The PDK used here is ASAP7 with modified .lib files: the timing, capacitance and power values were changed, while the .lef, .gds and wire RC files are unchanged. All results below are for the modified .lib, and differ from what the original PDK gives.

## src/rtl/spi_master_ctrl_pkg.sv

```systemverilog
// Shared definitions for the SPI master: FSM states, mode constant, defaults.
package spi_master_ctrl_pkg;

  typedef enum logic [2:0] {
    ST_IDLE,
    ST_SETUP,
    ST_XFER,
    ST_HOLD,
    ST_DONE,
    ST_GAP
  } spi_state_t;

  // {CPOL, CPHA}; only mode 0 is implemented.
  localparam logic [1:0] SPI_MODE0      = 2'b00;
  localparam logic       SCLK_IDLE      = SPI_MODE0[1];
  localparam int         DEFAULT_DATA_W = 8;

endpackage

```

## src/rtl/spi_master_ctrl_clk_div.sv

```systemverilog
// SCLK generator: half-period counter plus sclk toggle, active only while enabled.
module spi_clk_div
  import spi_master_ctrl_pkg::*;
#(
  parameter int CLK_DIV = 2
) (
  input  logic clk,
  input  logic rst,
  input  logic en,
  output logic sclk,
  output logic rise_en,
  output logic fall_en
);

  localparam int CW = $clog2(CLK_DIV + 1);
  localparam logic [CW-1:0] RELOAD = CW'(CLK_DIV);
  localparam logic [CW-1:0] LAST   = CW'(1);

  logic [CW-1:0] hcnt;
  logic          boundary;

  assign boundary = en && (hcnt == LAST);
  assign rise_en  = boundary && !sclk;
  assign fall_en  = boundary && sclk;

  // Counts down to 1 and reloads; held at the reload value while disabled.
  always_ff @(posedge clk or posedge rst) begin
    if (rst) begin
      hcnt <= RELOAD;
      sclk <= SCLK_IDLE;
    end else if (!en) begin
      hcnt <= RELOAD;
      sclk <= SCLK_IDLE;
    end else if (boundary) begin
      hcnt <= RELOAD;
      sclk <= ~sclk;
    end else begin
      hcnt <= hcnt - 1'b1;
    end
  end

endmodule

```

## src/rtl/spi_master_ctrl.sv

```systemverilog
// Mode-0 SPI master: one DATA_W-bit word per start, MSB first, start/busy/valid host handshake.
module spi_master_ctrl
  import spi_master_ctrl_pkg::*;
#(
  parameter int DATA_W  = DEFAULT_DATA_W,
  parameter int CLK_DIV = 2
) (
  input  logic              i_clk,
  input  logic              i_reset,
  input  logic              i_start,
  input  logic [DATA_W-1:0] i_tx_data,
  output logic [DATA_W-1:0] o_rx_data,
  output logic              o_rx_valid,
  output logic              o_busy,
  output logic              sclk,
  output logic              mosi,
  input  logic              miso,
  output logic              cs
);

  localparam int CW = $clog2(CLK_DIV + 1);
  localparam int BW = $clog2(2 * DATA_W + 1);
  localparam logic [CW-1:0] WAIT_LAST = CW'(CLK_DIV - 1);
  localparam logic [BW-1:0] LAST_HALF = BW'(2 * DATA_W - 1);

  spi_state_t        state;
  logic [DATA_W-1:0] tx_sr;
  logic [DATA_W-1:0] rx_sr;
  logic [CW-1:0]     wait_cnt;
  logic [BW-1:0]     bit_cnt;
  logic              xfer_en;
  logic              rise_en;
  logic              fall_en;
  logic              wait_done;

  assign xfer_en   = (state == ST_XFER);
  assign wait_done = (wait_cnt == WAIT_LAST);

  spi_clk_div #(.CLK_DIV(CLK_DIV)) u_clk_div (
    .clk     (i_clk),
    .rst     (i_reset),
    .en      (xfer_en),
    .sclk    (sclk),
    .rise_en (rise_en),
    .fall_en (fall_en)
  );

  always_ff @(posedge i_clk or posedge i_reset) begin
    if (i_reset) begin
      state      <= ST_IDLE;
      tx_sr      <= '0;
      rx_sr      <= '0;
      wait_cnt   <= '0;
      bit_cnt    <= '0;
      cs         <= 1'b1;
      mosi       <= 1'b0;
      o_rx_data  <= '0;
      o_rx_valid <= 1'b0;
      o_busy     <= 1'b0;
    end else begin
      o_rx_valid <= 1'b0;
      case (state)
        ST_IDLE: begin
          if (i_start) begin
            // tx_sr holds the bits still to be sent, pre-aligned to the MSB.
            tx_sr    <= {i_tx_data[DATA_W-2:0], 1'b0};
            mosi     <= i_tx_data[DATA_W-1];
            cs       <= 1'b0;
            o_busy   <= 1'b1;
            wait_cnt <= '0;
            bit_cnt  <= '0;
            state    <= ST_SETUP;
          end
        end
        ST_SETUP: begin
          if (wait_done) begin
            wait_cnt <= '0;
            state    <= ST_XFER;
          end else begin
            wait_cnt <= wait_cnt + 1'b1;
          end
        end
        ST_XFER: begin
          if (rise_en || fall_en) bit_cnt <= bit_cnt + 1'b1;
          if (rise_en) rx_sr <= {rx_sr[DATA_W-2:0], miso};
          if (fall_en) begin
            if (bit_cnt == LAST_HALF) begin
              state <= ST_HOLD;
            end else begin
              mosi  <= tx_sr[DATA_W-1];
              tx_sr <= {tx_sr[DATA_W-2:0], 1'b0};
            end
          end
        end
        ST_HOLD: begin
          if (wait_done) begin
            wait_cnt <= '0;
            cs       <= 1'b1;
            mosi     <= 1'b0;
            state    <= ST_DONE;
          end else begin
            wait_cnt <= wait_cnt + 1'b1;
          end
        end
        ST_DONE: begin
          o_rx_data  <= rx_sr;
          o_rx_valid <= 1'b1;
          state      <= ST_GAP;
        end
        ST_GAP: begin
          if (wait_done) begin
            wait_cnt <= '0;
            o_busy   <= 1'b0;
            state    <= ST_IDLE;
          end else begin
            wait_cnt <= wait_cnt + 1'b1;
          end
        end
        default: state <= ST_IDLE;
      endcase
    end
  end

endmodule
```

## config.mk

```make
export PLATFORM = asap7
export DESIGN_NAME = spi_master_ctrl
export DESIGN_NICKNAME = d
export VERILOG_FILES = /design/src/rtl/spi_master_ctrl_pkg.sv /design/src/rtl/spi_master_ctrl_clk_div.sv /design/src/rtl/spi_master_ctrl.sv
export SDC_FILE = /design/constraint.sdc
export NUM_CORES = 1
export LEC_CHECK = 0
export BUFFER_PORTS_ARGS = -buffer_cell BUFx2_ASAP7_75t_R
export CAP_MARGIN = 20
export CORE_ASPECT_RATIO = 0.7
export CORE_MARGIN = 1.2
export CORE_UTILIZATION = 45
export CORNER = WC
export DETAILED_ROUTE_END_ITERATION = 10
export PLACE_DENSITY_LB_ADDON = 0.05
export SLEW_MARGIN = 20
export SYNTH_ARGS = -nofsm -noshare
export SYNTH_HDL_FRONTEND = slang
export SYNTH_HIERARCHICAL = 1
export SYNTH_MINIMUM_KEEP_SIZE = 0
export SYNTH_SLANG_ARGS = --single-unit
export WC_NLDM_LIB_FILES = /design/modified/asap7sc7p5t_AO_RVT_SS_nldm_211120.lib /design/modified/asap7sc7p5t_INVBUF_RVT_SS_nldm_220122.lib /design/modified/asap7sc7p5t_OA_RVT_SS_nldm_211120.lib /design/modified/asap7sc7p5t_SIMPLE_RVT_SS_nldm_211120.lib /design/modified/asap7sc7p5t_SEQ_RVT_SS_nldm_220123.lib
```

## constraint.sdc

```tcl
# times in ps, capacitances in fF
create_clock -name i_clk -period 2030 [get_ports i_clk]
set_clock_uncertainty 10 [all_clocks]
set_input_delay 0 -clock i_clk [delete_from_list [all_inputs] [get_ports i_clk]]
set_output_delay 0 -clock i_clk [all_outputs]
set_load 5 [all_outputs]
```

## asap7_excerpts/config.mk

```make
# From asap7/config.mk (excerpt)
# The design's config.mk overrides what is set with ?=.
export DONT_USE_CELLS          = *x1p*_ASAP7* *xp*_ASAP7*
export DONT_USE_CELLS          += SDF* ICG*
export MIN_ROUTING_LAYER       ?= M2
export MIN_CLK_ROUTING_LAYER   ?= M4
export MAX_ROUTING_LAYER       ?= M7
```

## asap7_excerpts/tech.lef

```lef
# From asap7/lef/asap7_tech_1x_201209.lef (excerpt)
LAYER M1
  TYPE ROUTING ;
  DIRECTION VERTICAL ;
  PITCH 0.036 ;
  WIDTH 0.018 ;
END M1
LAYER M2
  TYPE ROUTING ;
  DIRECTION HORIZONTAL ;
  WIDTH 0.018 ;
  PITCH 0.045 0.036 ;
END M2
LAYER M3
  TYPE ROUTING ;
  DIRECTION VERTICAL ;
  PITCH 0.036 ;
  WIDTH 0.018 ;
END M3
LAYER M4
  TYPE ROUTING ;
  DIRECTION HORIZONTAL ;
  PITCH 0.048 ;
  WIDTH 0.024 ;
END M4
LAYER M5
  TYPE ROUTING ;
  DIRECTION VERTICAL ;
  PITCH 0.048 ;
  WIDTH 0.024 ;
END M5
LAYER M6
  TYPE ROUTING ;
  DIRECTION HORIZONTAL ;
  PITCH 0.064 ;
  WIDTH 0.032 ;
END M6
LAYER M7
  TYPE ROUTING ;
  DIRECTION VERTICAL ;
  PITCH 0.064 ;
  WIDTH 0.032 ;
  TYPE ROUTING ;
  DIRECTION VERTICAL ;
END M7
# From asap7/lef/asap7sc7p5t_28_R_1x_220121a.lef (excerpt)
SITE asap7sc7p5t
  CLASS CORE ;
  SIZE 0.054 BY 0.270 ;
END asap7sc7p5t
```

## asap7_excerpts/setRC.tcl

```tcl
# From asap7/setRC.tcl (excerpt)
# kohm/um and fF/um, for estimates until the routed wires are extracted.
set_layer_rc -layer M2 -resistance 4.62311E-02 -capacitance 1.84542E-01
set_layer_rc -layer M3 -resistance 3.63251E-02 -capacitance 1.53955E-01
set_layer_rc -layer M4 -resistance 2.03083E-02 -capacitance 1.89434E-01
set_layer_rc -layer M5 -resistance 1.93005E-02 -capacitance 1.71593E-01
set_layer_rc -layer M6 -resistance 1.18619E-02 -capacitance 1.76146E-01
set_layer_rc -layer M7 -resistance 1.25311E-02 -capacitance 1.47030E-01
set_wire_rc -signal -resistance 3.23151E-02 -capacitance 1.73323E-01
set_wire_rc -clock -resistance 5.13971E-02 -capacitance 1.44549E-01
```

## asap7_excerpts/modified/cells.lib

```liberty
/* modified .lib (not the original values) */
/* Excerpt of the modified library that the flow read. Cells: for some kinds of gate, the type with
   the most total area after synthesis of the first run. Some cells of the worst setup path after
   synthesis of the first run are included. Delay tables are given for some arcs of that path, cut
   to the rows and columns near its slews and loads. Where several tables fit an arc's edges, the
   slowest sets its delay; tables that set no delay on this path are left out. The other tables are
   samples, cut to their first index points. All files have the units and conditions of the first.
   Everything else is left out. */
/* /design/modified/asap7sc7p5t_AO_RVT_SS_nldm_211120.lib (modified) */
library (asap7sc7p5t_AO_RVT_SS_nldm_211120) {
  delay_model : table_lookup;
  capacitive_load_unit (1,ff);
  leakage_power_unit : "1pW";
  time_unit : "1ps";
  voltage_unit : "1V";
  nom_voltage : 0.63;
  lu_table_template (delay_template_7x7_x1) {
    variable_1 : input_net_transition;
    variable_2 : total_output_net_capacitance;
  }
  cell (AOI21x1_ASAP7_75t_R) {
    area : 0.11664;
    leakage_power () {
      value : 1193.79;
    }
    pin (Y) {
      direction : output;
      function : "(!A1 * !B) + (!A2 * !B)";
      timing () {
        related_pin : "A1";
        timing_sense : negative_unate;
        timing_type : combinational;
        cell_rise (delay_template_7x7_x1) {
          index_1 ("5, 10, 20");
          index_2 ("0.36, 0.72, 1.44");
          values ( \
            "13.8512, 16.6781, 22.1212", \
            "15.2184, 18.0659, 23.5878", \
            "17.8059, 20.7925, 26.3434" \
          );
        }
      }
    }
    pin (A1) {
      direction : input;
      capacitance : 1.1324;
      rise_capacitance : 1.12289;
      fall_capacitance : 1.1324;
    }
    pin (A2) {
      direction : input;
      capacitance : 0.973887;
      rise_capacitance : 0.973887;
      fall_capacitance : 0.971413;
    }
    pin (B) {
      direction : input;
      capacitance : 1.17298;
      rise_capacitance : 1.17298;
      fall_capacitance : 1.17066;
    }
  }
}
/* /design/modified/asap7sc7p5t_INVBUF_RVT_SS_nldm_220122.lib (modified) */
library (asap7sc7p5t_INVBUF_RVT_SS_nldm_211120) {
  lu_table_template (delay_template_7x7_x1) {
    variable_1 : input_net_transition;
    variable_2 : total_output_net_capacitance;
  }
  power_lut_template (power_template_7x7_x1) {
    variable_1 : input_transition_time;
    variable_2 : total_output_net_capacitance;
  }
  cell (BUFx12f_ASAP7_75t_R) {
    area : 0.26244;
    pin (Y) {
      direction : output;
      function : "A";
      timing () {
        related_pin : "A";
        timing_sense : positive_unate;
        timing_type : combinational;
        cell_rise (delay_template_7x7_x1) {
          index_1 ("20, 40, 80");
          index_2 ("5.76, 11.52");
          values ( \
            "39.1584, 44.9498", \
            "48.766, 54.611", \
            "62.3272, 68.3463" \
          );
        }
      }
    }
    pin (A) {
      direction : input;
      capacitance : 1.78415;
      rise_capacitance : 1.78415;
      fall_capacitance : 1.78335;
    }
  }
  cell (BUFx6f_ASAP7_75t_R) {
    area : 0.1458;
    leakage_power () {
      value : 2659.12;
    }
    pin (Y) {
      direction : output;
      function : "A";
    }
    pin (A) {
      direction : input;
      capacitance : 0.917777;
      rise_capacitance : 0.917777;
      fall_capacitance : 0.916776;
    }
  }
  cell (INVx1_ASAP7_75t_R) {
    area : 0.04374;
    leakage_power () {
      value : 339.436;
    }
    pin (Y) {
      direction : output;
      function : "!A";
      internal_power () {
        related_pin : "A";
        rise_power (power_template_7x7_x1) {
          index_1 ("5, 10, 20");
          index_2 ("0.72, 1.44, 2.88");
          values ( \
            "0.084373, 0.0856755, 0.0866014", \
            "0.0819611, 0.0838176, 0.0849091", \
            "0.0791974, 0.080481, 0.0818488" \
          );
        }
      }
    }
    pin (A) {
      direction : input;
      capacitance : 0.497739;
      rise_capacitance : 0.497739;
      fall_capacitance : 0.497176;
    }
  }
  cell (INVx2_ASAP7_75t_R) {
    area : 0.05832;
    pin (Y) {
      direction : output;
      function : "!A";
      timing () {
        related_pin : "A";
        timing_sense : negative_unate;
        timing_type : combinational;
        cell_fall (delay_template_7x7_x1) {
          index_1 ("20, 40, 80");
          index_2 ("1.44, 2.88, 5.76");
          values ( \
            "10.7687, 14.2765, 20.2395", \
            "14.5242, 19.4077, 26.7836", \
            "19.6066, 26.5463, 36.8105" \
          );
        }
      }
    }
    pin (A) {
      direction : input;
      capacitance : 0.95405;
      rise_capacitance : 0.95405;
      fall_capacitance : 0.952579;
    }
  }
}
/* /design/modified/asap7sc7p5t_OA_RVT_SS_nldm_211120.lib (modified) */
library (asap7sc7p5t_OA_RVT_SS_nldm_211120) {
  lu_table_template (delay_template_7x7_x1) {
    variable_1 : input_net_transition;
    variable_2 : total_output_net_capacitance;
  }
  cell (OA211x2_ASAP7_75t_R) {
    area : 0.11664;
    pin (Y) {
      direction : output;
      function : "(A1 * B * C) + (A2 * B * C)";
      timing () {
        related_pin : "C";
        timing_sense : positive_unate;
        timing_type : combinational;
        when : "(A1 * !A2 * B)";
        cell_rise (delay_template_7x7_x1) {
          index_1 ("5, 10, 20");
          index_2 ("1.44, 2.88");
          values ( \
            "36.6644, 42.7149", \
            "37.861, 43.9139", \
            "39.9325, 45.9946" \
          );
        }
      }
    }
    pin (A1) {
      direction : input;
      capacitance : 0.420842;
      rise_capacitance : 0.41855;
      fall_capacitance : 0.420842;
    }
    pin (A2) {
      direction : input;
      capacitance : 0.447705;
      rise_capacitance : 0.447705;
      fall_capacitance : 0.447286;
    }
    pin (B) {
      direction : input;
      capacitance : 0.339396;
      rise_capacitance : 0.339396;
      fall_capacitance : 0.33474;
    }
    pin (C) {
      direction : input;
      capacitance : 0.348895;
      rise_capacitance : 0.348895;
      fall_capacitance : 0.34249;
    }
  }
  cell (OA21x2_ASAP7_75t_R) {
    area : 0.10206;
    leakage_power () {
      value : 1397.58;
    }
    pin (Y) {
      direction : output;
      function : "(A1 * B) + (A2 * B)";
    }
    pin (A1) {
      direction : input;
      capacitance : 0.477095;
      rise_capacitance : 0.472748;
      fall_capacitance : 0.477095;
    }
    pin (A2) {
      direction : input;
      capacitance : 0.504919;
      rise_capacitance : 0.504919;
      fall_capacitance : 0.504195;
    }
    pin (B) {
      direction : input;
      capacitance : 0.494395;
      rise_capacitance : 0.494395;
      fall_capacitance : 0.488759;
    }
  }
}
/* /design/modified/asap7sc7p5t_SIMPLE_RVT_SS_nldm_211120.lib (modified) */
library (asap7sc7p5t_SIMPLE_RVT_SS_nldm_211120) {
  lu_table_template (delay_template_7x7_x1) {
    variable_1 : input_net_transition;
    variable_2 : total_output_net_capacitance;
  }
  power_lut_template (power_template_7x7_x1) {
    variable_1 : input_transition_time;
    variable_2 : total_output_net_capacitance;
  }
  cell (AND3x1_ASAP7_75t_R) {
    area : 0.08748;
    leakage_power () {
      value : 1085.62;
    }
    pin (Y) {
      direction : output;
      function : "(A * B * C)";
    }
    pin (A) {
      direction : input;
      capacitance : 0.565128;
      rise_capacitance : 0.563457;
      fall_capacitance : 0.565128;
    }
    pin (B) {
      direction : input;
      capacitance : 0.526467;
      rise_capacitance : 0.526467;
      fall_capacitance : 0.517044;
    }
    pin (C) {
      direction : input;
      capacitance : 0.525653;
      rise_capacitance : 0.525653;
      fall_capacitance : 0.514409;
    }
  }
  cell (AND4x2_ASAP7_75t_R) {
    area : 0.11664;
    pin (Y) {
      direction : output;
      function : "(A * B * C * D)";
      timing () {
        related_pin : "C";
        timing_sense : positive_unate;
        timing_type : combinational;
        cell_rise (delay_template_7x7_x1) {
          index_1 ("10, 20, 40, 80");
          index_2 ("1.44, 2.88, 5.76");
          values ( \
            "53.2646, 60.749, 72.9415", \
            "55.4083, 62.8712, 75.0741", \
            "59.3918, 66.8652, 78.9952", \
            "66.818, 74.3875, 86.5143" \
          );
        }
      }
    }
    pin (A) {
      direction : input;
      capacitance : 0.568476;
      rise_capacitance : 0.568054;
      fall_capacitance : 0.568476;
    }
    pin (B) {
      direction : input;
      capacitance : 0.525449;
      rise_capacitance : 0.525449;
      fall_capacitance : 0.515627;
    }
    pin (C) {
      direction : input;
      capacitance : 0.521711;
      rise_capacitance : 0.521711;
      fall_capacitance : 0.510955;
    }
    pin (D) {
      direction : input;
      capacitance : 0.539915;
      rise_capacitance : 0.539915;
      fall_capacitance : 0.527936;
    }
  }
  cell (NAND2x1_ASAP7_75t_R) {
    area : 0.08748;
    leakage_power () {
      value : 836.318;
    }
    pin (Y) {
      direction : output;
      function : "(!A) + (!B)";
      internal_power () {
        related_pin : "B";
        rise_power (power_template_7x7_x1) {
          index_1 ("5, 10, 20");
          index_2 ("0.72, 1.44");
          values ( \
            "0.100642, 0.10379", \
            "0.0965088, 0.10045", \
            "0.0932991, 0.0954252" \
          );
        }
      }
    }
    pin (A) {
      direction : input;
      capacitance : 0.989642;
      rise_capacitance : 0.989642;
      fall_capacitance : 0.954889;
    }
    pin (B) {
      direction : input;
      capacitance : 0.989155;
      rise_capacitance : 0.989057;
      fall_capacitance : 0.989155;
    }
  }
  cell (NAND2x2_ASAP7_75t_R) {
    area : 0.1458;
    pin (Y) {
      direction : output;
      function : "(!A) + (!B)";
      timing () {
        related_pin : "A";
        timing_sense : negative_unate;
        timing_type : combinational;
        cell_fall (delay_template_7x7_x1) {
          index_1 ("20, 40");
          index_2 ("1.44, 2.88");
          values ( \
            "15.9424, 19.7501", \
            "19.8965, 24.4982" \
          );
        }
      }
    }
    pin (A) {
      direction : input;
      capacitance : 1.91661;
      rise_capacitance : 1.91661;
      fall_capacitance : 1.85145;
    }
    pin (B) {
      direction : input;
      capacitance : 2.04472;
      rise_capacitance : 2.04472;
      fall_capacitance : 2.04224;
    }
  }
  cell (NOR3x1_ASAP7_75t_R) {
    area : 0.16038;
    leakage_power () {
      value : 1351.23;
    }
    pin (Y) {
      direction : output;
      function : "(!A * !B * !C)";
      timing () {
        related_pin : "A";
        timing_sense : negative_unate;
        timing_type : combinational;
        cell_rise (delay_template_7x7_x1) {
          index_1 ("5, 10, 20");
          index_2 ("0.72, 1.44");
          values ( \
            "16.2587, 21.8926", \
            "17.5055, 23.2005", \
            "20.5482, 26.0853" \
          );
        }
      }
    }
    pin (A) {
      direction : input;
      capacitance : 1.28612;
      rise_capacitance : 1.28612;
      fall_capacitance : 1.28123;
    }
    pin (B) {
      direction : input;
      capacitance : 1.2467;
      rise_capacitance : 1.20932;
      fall_capacitance : 1.2467;
    }
    pin (C) {
      direction : input;
      capacitance : 1.19978;
      rise_capacitance : 1.15508;
      fall_capacitance : 1.19978;
    }
  }
  cell (OR3x1_ASAP7_75t_R) {
    area : 0.08748;
    leakage_power () {
      value : 672.974;
    }
    pin (Y) {
      direction : output;
      function : "(A) + (B) + (C)";
      timing () {
        related_pin : "B";
        timing_sense : positive_unate;
        timing_type : combinational;
        cell_fall (delay_template_7x7_x1) {
          index_1 ("10, 20");
          index_2 ("0.72, 1.44, 2.88");
          values ( \
            "51.7859, 58.3481, 69.086", \
            "54.2871, 60.8559, 71.5997" \
          );
        }
      }
    }
    pin (A) {
      direction : input;
      capacitance : 0.571146;
      rise_capacitance : 0.571146;
      fall_capacitance : 0.570377;
    }
    pin (B) {
      direction : input;
      capacitance : 0.531339;
      rise_capacitance : 0.524481;
      fall_capacitance : 0.531339;
    }
    pin (C) {
      direction : input;
      capacitance : 0.531881;
      rise_capacitance : 0.52259;
      fall_capacitance : 0.531881;
    }
  }
  cell (TIEHIx1_ASAP7_75t_R) {
    area : 0.04374;
    leakage_power () {
      value : 0.677112;
    }
    pin (H) {
      direction : output;
      function : "1";
    }
  }
  cell (XNOR2x2_ASAP7_75t_R) {
    area : 0.16038;
    leakage_power () {
      value : 2197.57;
    }
    pin (Y) {
      direction : output;
      function : "(A * B) + (!A * !B)";
      timing () {
        related_pin : "A";
        timing_sense : positive_unate;
        timing_type : combinational;
        when : "B";
        cell_rise (delay_template_7x7_x1) {
          index_1 ("5, 10, 20");
          index_2 ("1.44, 2.88");
          values ( \
            "33.8372, 40.0819", \
            "35.2415, 41.4883", \
            "38.0092, 44.2446" \
          );
        }
      }
    }
    pin (A) {
      direction : input;
      capacitance : 0.938279;
      rise_capacitance : 0.937432;
      fall_capacitance : 0.938279;
    }
    pin (B) {
      direction : input;
      capacitance : 0.893143;
      rise_capacitance : 0.893143;
      fall_capacitance : 0.804594;
    }
  }
}
/* /design/modified/asap7sc7p5t_SEQ_RVT_SS_nldm_220123.lib (modified) */
library (asap7sc7p5t_SEQ_RVT_SS_nldm_220123) {
  lu_table_template (delay_template_7x7) {
    variable_1 : input_net_transition;
    variable_2 : total_output_net_capacitance;
  }
  power_lut_template (passive_power_template_7x1) {
    variable_1 : input_transition_time;
  }
  cell (DFFASRHQNx1_ASAP7_75t_R) {
    area : 0.37908;
    leakage_power () {
      value : 2082.28;
    }
    pin (QN) {
      direction : output;
      function : "IQN";
      timing () {
        related_pin : "CLK";
        timing_sense : non_unate;
        timing_type : rising_edge;
        cell_rise (delay_template_7x7) {
          index_1 ("5, 10");
          index_2 ("0.72, 1.44, 2.88");
          values ( \
            "95.018, 105.263, 122.251", \
            "97.3389, 107.602, 124.585" \
          );
        }
      }
    }
    pin (CLK) {
      direction : input;
      capacitance : 0.347186;
      rise_capacitance : 0.347186;
      fall_capacitance : 0.346717;
      internal_power () {
        when : "(!D * !RESETN * !SETN * !QN)";
        rise_power (passive_power_template_7x1) {
          index_1 ("5, 10, 20");
          values ( \
            "0.193164, 0.191733, 0.189467" \
          );
        }
      }
    }
    pin (D) {
      direction : input;
      capacitance : 0.422249;
      rise_capacitance : 0.422249;
      fall_capacitance : 0.417354;
    }
    pin (RESETN) {
      direction : input;
      capacitance : 0.56322;
      rise_capacitance : 0.56322;
      fall_capacitance : 0.560853;
    }
    pin (SETN) {
      direction : input;
      capacitance : 0.821128;
      rise_capacitance : 0.821128;
      fall_capacitance : 0.82072;
    }
    ff (IQN,IQNN) {
      clear : "!SETN";
      clocked_on : "CLK";
      next_state : "!D";
      preset : "!RESETN";
    }
  }
}
```

# results with the modified .lib
Use of the excerpt's cells after synthesis of the first run --
Cells by type:
- DFFASRHQNx1 | count 40, area of all instances 15.163 µm²
- NAND2x1 | count 18, area of all instances 1.575 µm²
- INVx1 | count 32, area of all instances 1.400 µm²
- AOI21x1 | count 10, area of all instances 1.166 µm²
- OA21x2 | count 11, area of all instances 1.123 µm²
- AND3x1 | count 11, area of all instances 0.962 µm²
- BUFx6f | count 5, area of all instances 0.729 µm²
- OR3x1 | count 5, area of all instances 0.437 µm²
- OA211x2 | count 3, area of all instances 0.350 µm²
- BUFx12f | count 1, area of all instances 0.262 µm²
- INVx2 | count 3, area of all instances 0.175 µm²
- NOR3x1 | count 1, area of all instances 0.160 µm²
- XNOR2x2 | count 1, area of all instances 0.160 µm²
- NAND2x2 | count 1, area of all instances 0.146 µm²
- AND4x2 | count 1, area of all instances 0.117 µm²
- TIEHIx1 | count 2, area of all instances 0.087 µm²
- types not in the excerpt (18) | count 59, area of all instances 6.590 µm²
- all cells | count 204, area of all instances 30.603 µm²

Cell delays on the worst setup path before layout of the first run --
OpenSTA, ideal clock, no wires.
Start of the path: kind register to register, launch clock arrival 0.0 ps
Arc by arc:
- DFFASRHQNx1 | pins CLK->QN, edges rise->rise, input slew 0.0 ps, fanout 1, load 0.92 fF, cell delay 95.5 ps
- BUFx6f | pins A->Y, edges rise->rise, input slew 41.8 ps, fanout 6, load 4.43 fF, cell delay 51.9 ps
- INVx2 | pins A->Y, edges rise->fall, input slew 26.2 ps, fanout 4, load 2.58 fF, cell delay 15.0 ps
- OR3x1 | pins B->Y, edges fall->fall, input slew 15.8 ps, fanout 1, load 0.92 fF, cell delay 55.0 ps
- BUFx6f | pins A->Y, edges fall->fall, input slew 27.0 ps, fanout 10, load 8.24 fF, cell delay 54.8 ps
- INVx5 | pins A->Y, edges fall->rise, input slew 31.5 ps, fanout 4, load 5.80 fF, cell delay 18.1 ps
- BUFx12f | pins A->Y, edges rise->rise, input slew 21.3 ps, fanout 13, load 7.13 fF, cell delay 41.1 ps
- AND4x2 | pins C->Y, edges rise->rise, input slew 23.3 ps, fanout 2, load 1.87 fF, cell delay 58.3 ps
- BUFx6f | pins A->Y, edges rise->rise, input slew 30.2 ps, fanout 9, load 5.20 fF, cell delay 48.0 ps
- OR3x1 | pins C->Y, edges rise->rise, input slew 28.1 ps, fanout 1, load 0.35 fF, cell delay 30.7 ps
- OA211x2 | pins C->Y, edges rise->rise, input slew 14.9 ps, fanout 1, load 0.92 fF, cell delay 36.7 ps
- BUFx6f | pins A->Y, edges rise->rise, input slew 18.4 ps, fanout 6, load 5.60 fF, cell delay 43.0 ps
- NAND2x2 | pins A->Y, edges rise->fall, input slew 28.9 ps, fanout 3, load 2.04 fF, cell delay 19.5 ps
- OR4x1 | pins D->Y, edges fall->fall, input slew 18.7 ps, fanout 1, load 0.95 fF, cell delay 73.2 ps
- NAND2x1 | pins A->Y, edges fall->rise, input slew 31.4 ps, fanout 1, load 0.42 fF, cell delay 24.2 ps
End of the path: data arrival time 665.1 ps, required time 1973.3 ps, setup slack 1308.1 ps

# results with the modified .lib
==> results.yml, run 1 <==
cts:
  cts_inserted_buffers: 5
  cts_resized: 0
  clockRootBuffer: "BUFx2"
  postCtsSetupBuffers: 0
  clk_latency_ps: 120
  hold_buffers: 26
  cts_sinks: 40
  clk_path_buf_depth: 2
  cts.htree.levels: 2
  cts_tree: "built"
  clkTransAtPathRegs_ps: 75
synthesis:
  ys.flop_type: "DFFASRHQNx1"
  syn_area_um2: 30.6
  synthTopCellsByArea: "DFFASRHQNx1 50%, NAND2x1 5.1%, INVx1 4.6%"
  syn_avg_cell_area_um2: 0.150
  yosysMostFrequentCell: "DFFASRHQNx1"
  synth_sequential_area_ratio_pct: 49.5
  ys_types: 34
  syn_inst: 204
  yosysTopAreaCell: "DFFASRHQNx1"
  yosys-top-cells-count: "40 x DFFASRHQNx1, 32 x INVx1, 18 x NAND2x1, 12 x AO21x1"
  ys_ff_latch: 40
  async_flop_share_pct: 100
  synth.yosys.warnings: 33
  synth_top_area_share_pct: 49.5
pwr:
  p_per_area_mw_per_mm2: 2170
  p_leak_nw: 196
  vdd_drop_max_mv: 0.553
  p_total_uw: 79.8
global_routing:
  overflow: 0
  grt_pass1_wl_um: 868
  grt_max_degree: 38
  grt_pass1_vias: 1884
  grtUsageTotal_pct: 5.82
detailed_routing:
  viasPerCell: 6.20
  drtPass1Iterations: 3
  wl_per_cell_um: 1.52
  ant_nets: 0
  via_count: 2102
  drt_iter0_markers: 53
  wl_um: 515
  drc_errors: 0
timing:
  fin_tns_setup_ps: 0
  rsz0062_at_grt: "false"
  final_max_slew_viol_count: 0
  setup_viol: 0
  max_slew_margin_pct: 28.8
  post-route-min-period_ps: 804
  timing.fmax_ghz: 1.24
  post-route-period-util_pct: 39.6
  final-hold-violation-count: 0
  worstMarginPinSlew_ps: 228
critical_path:
  path_cells: "INVx1 -> OR3x1 -> INVx5 -> AND4x2 -> OR3x1 -> OA211x2 -> NAND2x2 -> OR4x1 -> NAND2x1"
  cp-start-kind: "flop"
  cp_max_fo: 16
  required_ps: 2109
  crit_buf_inv: 2
  crit_type: "flop to flop"
  worstPathArrival_ps: 883
  critical_path.startpoint: "state[0]"
  rr_startpoint: "state[0]"
  max_stage_delay_ps: 202
  critPathMostFrequentCell: "OR3x1"
  critPathSlowestCell: "DFFASRHQNx1"
  cp_top_family: "simple AND/OR/NAND/NOR gates"
  end_kind: "flop"
placement:
  place_congestion: 0.545
  hpwl_um: 363
  io_buffers: 24
die:
  start_util_pct: 48.3
  ios: 25
  dieWidth_um: 12.3
  die_h_um: 9.30
  core_area_um2: 63.3
  die_area_um2: 114
  rows: 24
hold_path:
  hold_class: "primary input to flop"
  min_from: "miso"
outcome:
  status: "finished, final reports clean"
cells_and_area:
  diodes: 0
  area_growth_pct: 20.4
  layout.nets: 302
  utilization_pct: 58.2
  fillers: 359
  layout-drive-gt1-share_pct: 32.0
flow_run:
  maxCapViolations: 0
## logic make-up (layout without fill, tap and decap cells)
group	after synthesis	after routing	synth area share (%)
AND/OR/NAND/NOR	54	54	17.7
AO/OA/AOI/OAI	59	59	21.4
flip-flops	40	40	49.5
buffers and inverters	47	96	10.0
XOR/XNOR	2	2	1.05
other	2	40	0.286
## metrics by stage
step / cells / hold slack [ps] / area (um2) / worst slack, ps
global placement: 305 / -0.274 / 34.2 / 1257
finish: 339 / 9.66 / 36.9 / 1226
floorplan: 242 / -44.4 / 32.3 / 1308
global route: 339 / 0.363 / 36.9 / 1195
CTS: 339 / 5.01 / 36.9 / 1230
detailed placement: 305 / -0.00728 / 34.2 / 1241
## report_power, final
part,internal (mW),switching (mW)
clock network,0.00264,0.00543
logic,0.0168,0.0232
registers,0.0253,0.00638
## area by class of cell
cell class / instances / area, um2 / area share [%]
Multi-Input combinational cell: 115 / 12.3 / 33.3
Tie cell: 40 / 1.75 / 4.75
Inverter: 36 / 1.68 / 4.55
Clock buffer: 6 / 0.627 / 1.70
Timing Repair Buffer: 52 / 3.82 / 10.4
Sequential cell: 40 / 15.2 / 41.1
Tap cell: 48 / 1.40 / 3.80
Clock inverter: 2 / 0.131 / 0.356
## registers in the layout, summed over array words and instances, names as in the netlist, 2 cells and up
signal and cells:
rx_sr 8, state 3, wait_cnt 2, bit_cnt 5, u_clk_div/hcnt 2, o_rx_data 8
tx_sr 7
## tightest hold or removal path: cells and delay by family
family	cells	cell delay (ps)
AO/OA/AOI/OAI	1	32
buffers and inverters	4	152
## metal layers
| layer | vias to the layer above | GRT usage [%] | routed length (um) |
|---|---|---|---|
| M1 | 815 | - | - |
| M2 | 1157 | 15.3 | 241 |
| M3 | 108 | 9.59 | 214 |
| M4 | 20 | 1.81 | 42 |
| M5 | 2 | 2.01 | 16 |
| M6 | 0 | 0 | 0 |
| M7 | - | 0 | 0 |
## final timing paths
check	to	slack, ps	depth (start not counted)
min	rx_sr[0]	10	5
max	bit_cnt[2]	1226	9
min in group asynchronous	u_clk_div/hcnt[1]	10	6
max in group asynchronous	cs	1825	6
min reg2reg	cs	91	1
max reg2reg	bit_cnt[2]	1226	9
## layout by cell type, fill, tap and decap left out, types with 2 or more instances in the layout
cell and count:
OR3x1 5, OA211x2 3, AO22x1 6, AOI21x1 10
BUFx2 55, TIEHIx1 40, AND4x1 3, BUFx3 2
INVx1 32, AO21x1 12, OR2x6 2, AO221x1 2
NAND2x1 18, AO32x1 7, OA21x2 11, AND2x2 4
DFFASRHQNx1 40, AND2x4 3, AND3x1 11, OAI21x1 6
INVx2 4, OR4x1 3
(Power assumes the default switching activity.)
==> run 2, diff against run 1 <==
clock period = 780 ps   (was 2030 ps; I/O delays follow)
# results with the modified .lib
==> results.yml, run 2 (same netlist as run 1, synthesis figures left out) <==
pwr:
  p_leak_nw: 195
  p_total_uw: 204
  vdd_drop_max_mv: 1.30
  p_per_area_mw_per_mm2: 5520
outcome:
  status: "finished, final reports clean"
cts:
  clk_path_buf_depth: 2
  clk_latency_ps: 113
  hold_buffers: 26
  clkTransAtPathRegs_ps: 69
  postCtsSetupBuffers: 0
  cts.htree.levels: 2
  cts_sinks: 40
  cts_tree: "built"
  cts_inserted_buffers: 5
  clockRootBuffer: "BUFx2"
  cts_resized: 0
global_routing:
  grtUsagem2_pct: 15.1
  grtUsagem3_pct: 9.37
  busiest_layer: "M2"
  grt_max_degree: 29
  use_m4_pct: 1.95
  overflow: 0
  grt_pass1_wl_um: 855
  grt_pass1_vias: 1841
  grtUsageTotal_pct: 5.70
timing:
  rsz0062_at_grt: "false"
  post-route-period-util_pct: 79.3
  fin_tns_setup_ps: 0
  timing.fmax_ghz: 1.62
  final_max_slew_viol_count: 0
  max_slew_margin_pct: 27.2
  post-route-min-period_ps: 619
  holdWs_ps: 16.4
  worstMarginPinSlew_ps: 233
  final-hold-violation-count: 0
  setup_viol: 0
critical_path:
  critPathSlowestCell: "DFFASRHQNx1"
  end_kind: "flop"
  cp-start-kind: "flop"
  crit_type: "flop to flop"
  max_stage_delay_ps: 124
  critPathMostFrequentCell: "OR3x1"
  cp_top_family: "simple AND/OR/NAND/NOR gates"
  crit_buf_inv: 2
  cp_max_fo: 16
  path_cells: "INVx1 -> OR3x1 -> INVx5 -> AND4x2 -> OR3x1 -> OA211x2 -> NAND2x2 -> OR4x1 -> NAND2x1"
  required_ps: 851
  worstPathArrival_ps: 690
detailed_routing:
  wl_per_cell_um: 1.51
  drtPass1Iterations: 2
  drt_iter0_markers: 17
  wl_um: 516
  drc_errors: 0
  ant_nets: 0
  via_count: 2106
  viasPerCell: 6.16
cells_and_area:
  final_common_cell: "BUFx2"
  final_cell_mix: "57 x BUFx2, 40 x DFFASRHQNx1, 40 x TIEHIx1"
  area_growth_pct: 20.7
  layout-drive-gt1-share_pct: 32.7
  top_regs: "o_rx_data x8, rx_sr x8, tx_sr x7"
  fin_area_um2: 36.9
  layout.nets: 306
  diodes: 0
die:
  start_util_pct: 48.3
  dieWidth_um: 12.3
  die_h_um: 9.30
  ios: 25
  die_area_um2: 114
  core_area_um2: 63.3
  rows: 24
hold_path:
  hold_class: "primary input to flop"
flow_run:
  maxCapViolations: 0
placement:
  placed_area_um2: 34.5
  place_congestion: 0.566
  hpwl_um: 369
  io_buffers: 24
-- run 2: layout make-up --
cell class / count / area (um2)
flip-flops and latches: 40 / 15.2
clock inverters: 1 / 0.0583
fillers: 347 / 26.4
multi-input cells: 115 / 12.3
tie cells: 40 / 1.75
well taps: 48 / 1.40
inverters: 36 / 1.68
repair buffers: 56 / 4.16
clock buffers: 6 / 0.437
-- run 2: power breakdown --
part / switching [mW] / internal, mW
Sequential: 0.0124 / 0.0657
Combinational: 0.0651 / 0.0443
Clock: 0.0123 / 0.00388
Total: 0.0898 / 0.114
-- run 2: worst min-delay path, cell delays in order --
cell and delay, ps:
BUFx2 33, BUFx2 40, BUFx2 41, OA21x2 32
BUFx2 37
-- run 2: path summary, 6_finish.rpt --
path	start	end	slack, ps	depth (start not counted)
setup / recovery	state[0]	bit_cnt[2]	161	9
hold / removal	miso	rx_sr[0]	16	5
setup reg to reg	state[0]	bit_cnt[2]	161	9
hold reg to reg	cs	cs	93	1
max in group asynchronous	i_reset	tx_sr[2]	531	7
min in group asynchronous	i_reset	wait_cnt[0]	48	6
-- run 2: stage by stage --
step                      worst slack [ps]  util (%)  cells
after floorplan                       58.1         -    242
after global placement                 179      54.4    308
after detailed placement               169      54.4    308
after CTS                              162      58.2    341
after global routing                   139      58.3    342
final                                  161      58.3    342
-- run 2: layer usage --
metal  up-vias  wire [um]
M7           -          0
M6           0          0
M5           0         15
M4          19         36
M3          84        219
M2        1181        244
M1         822          -
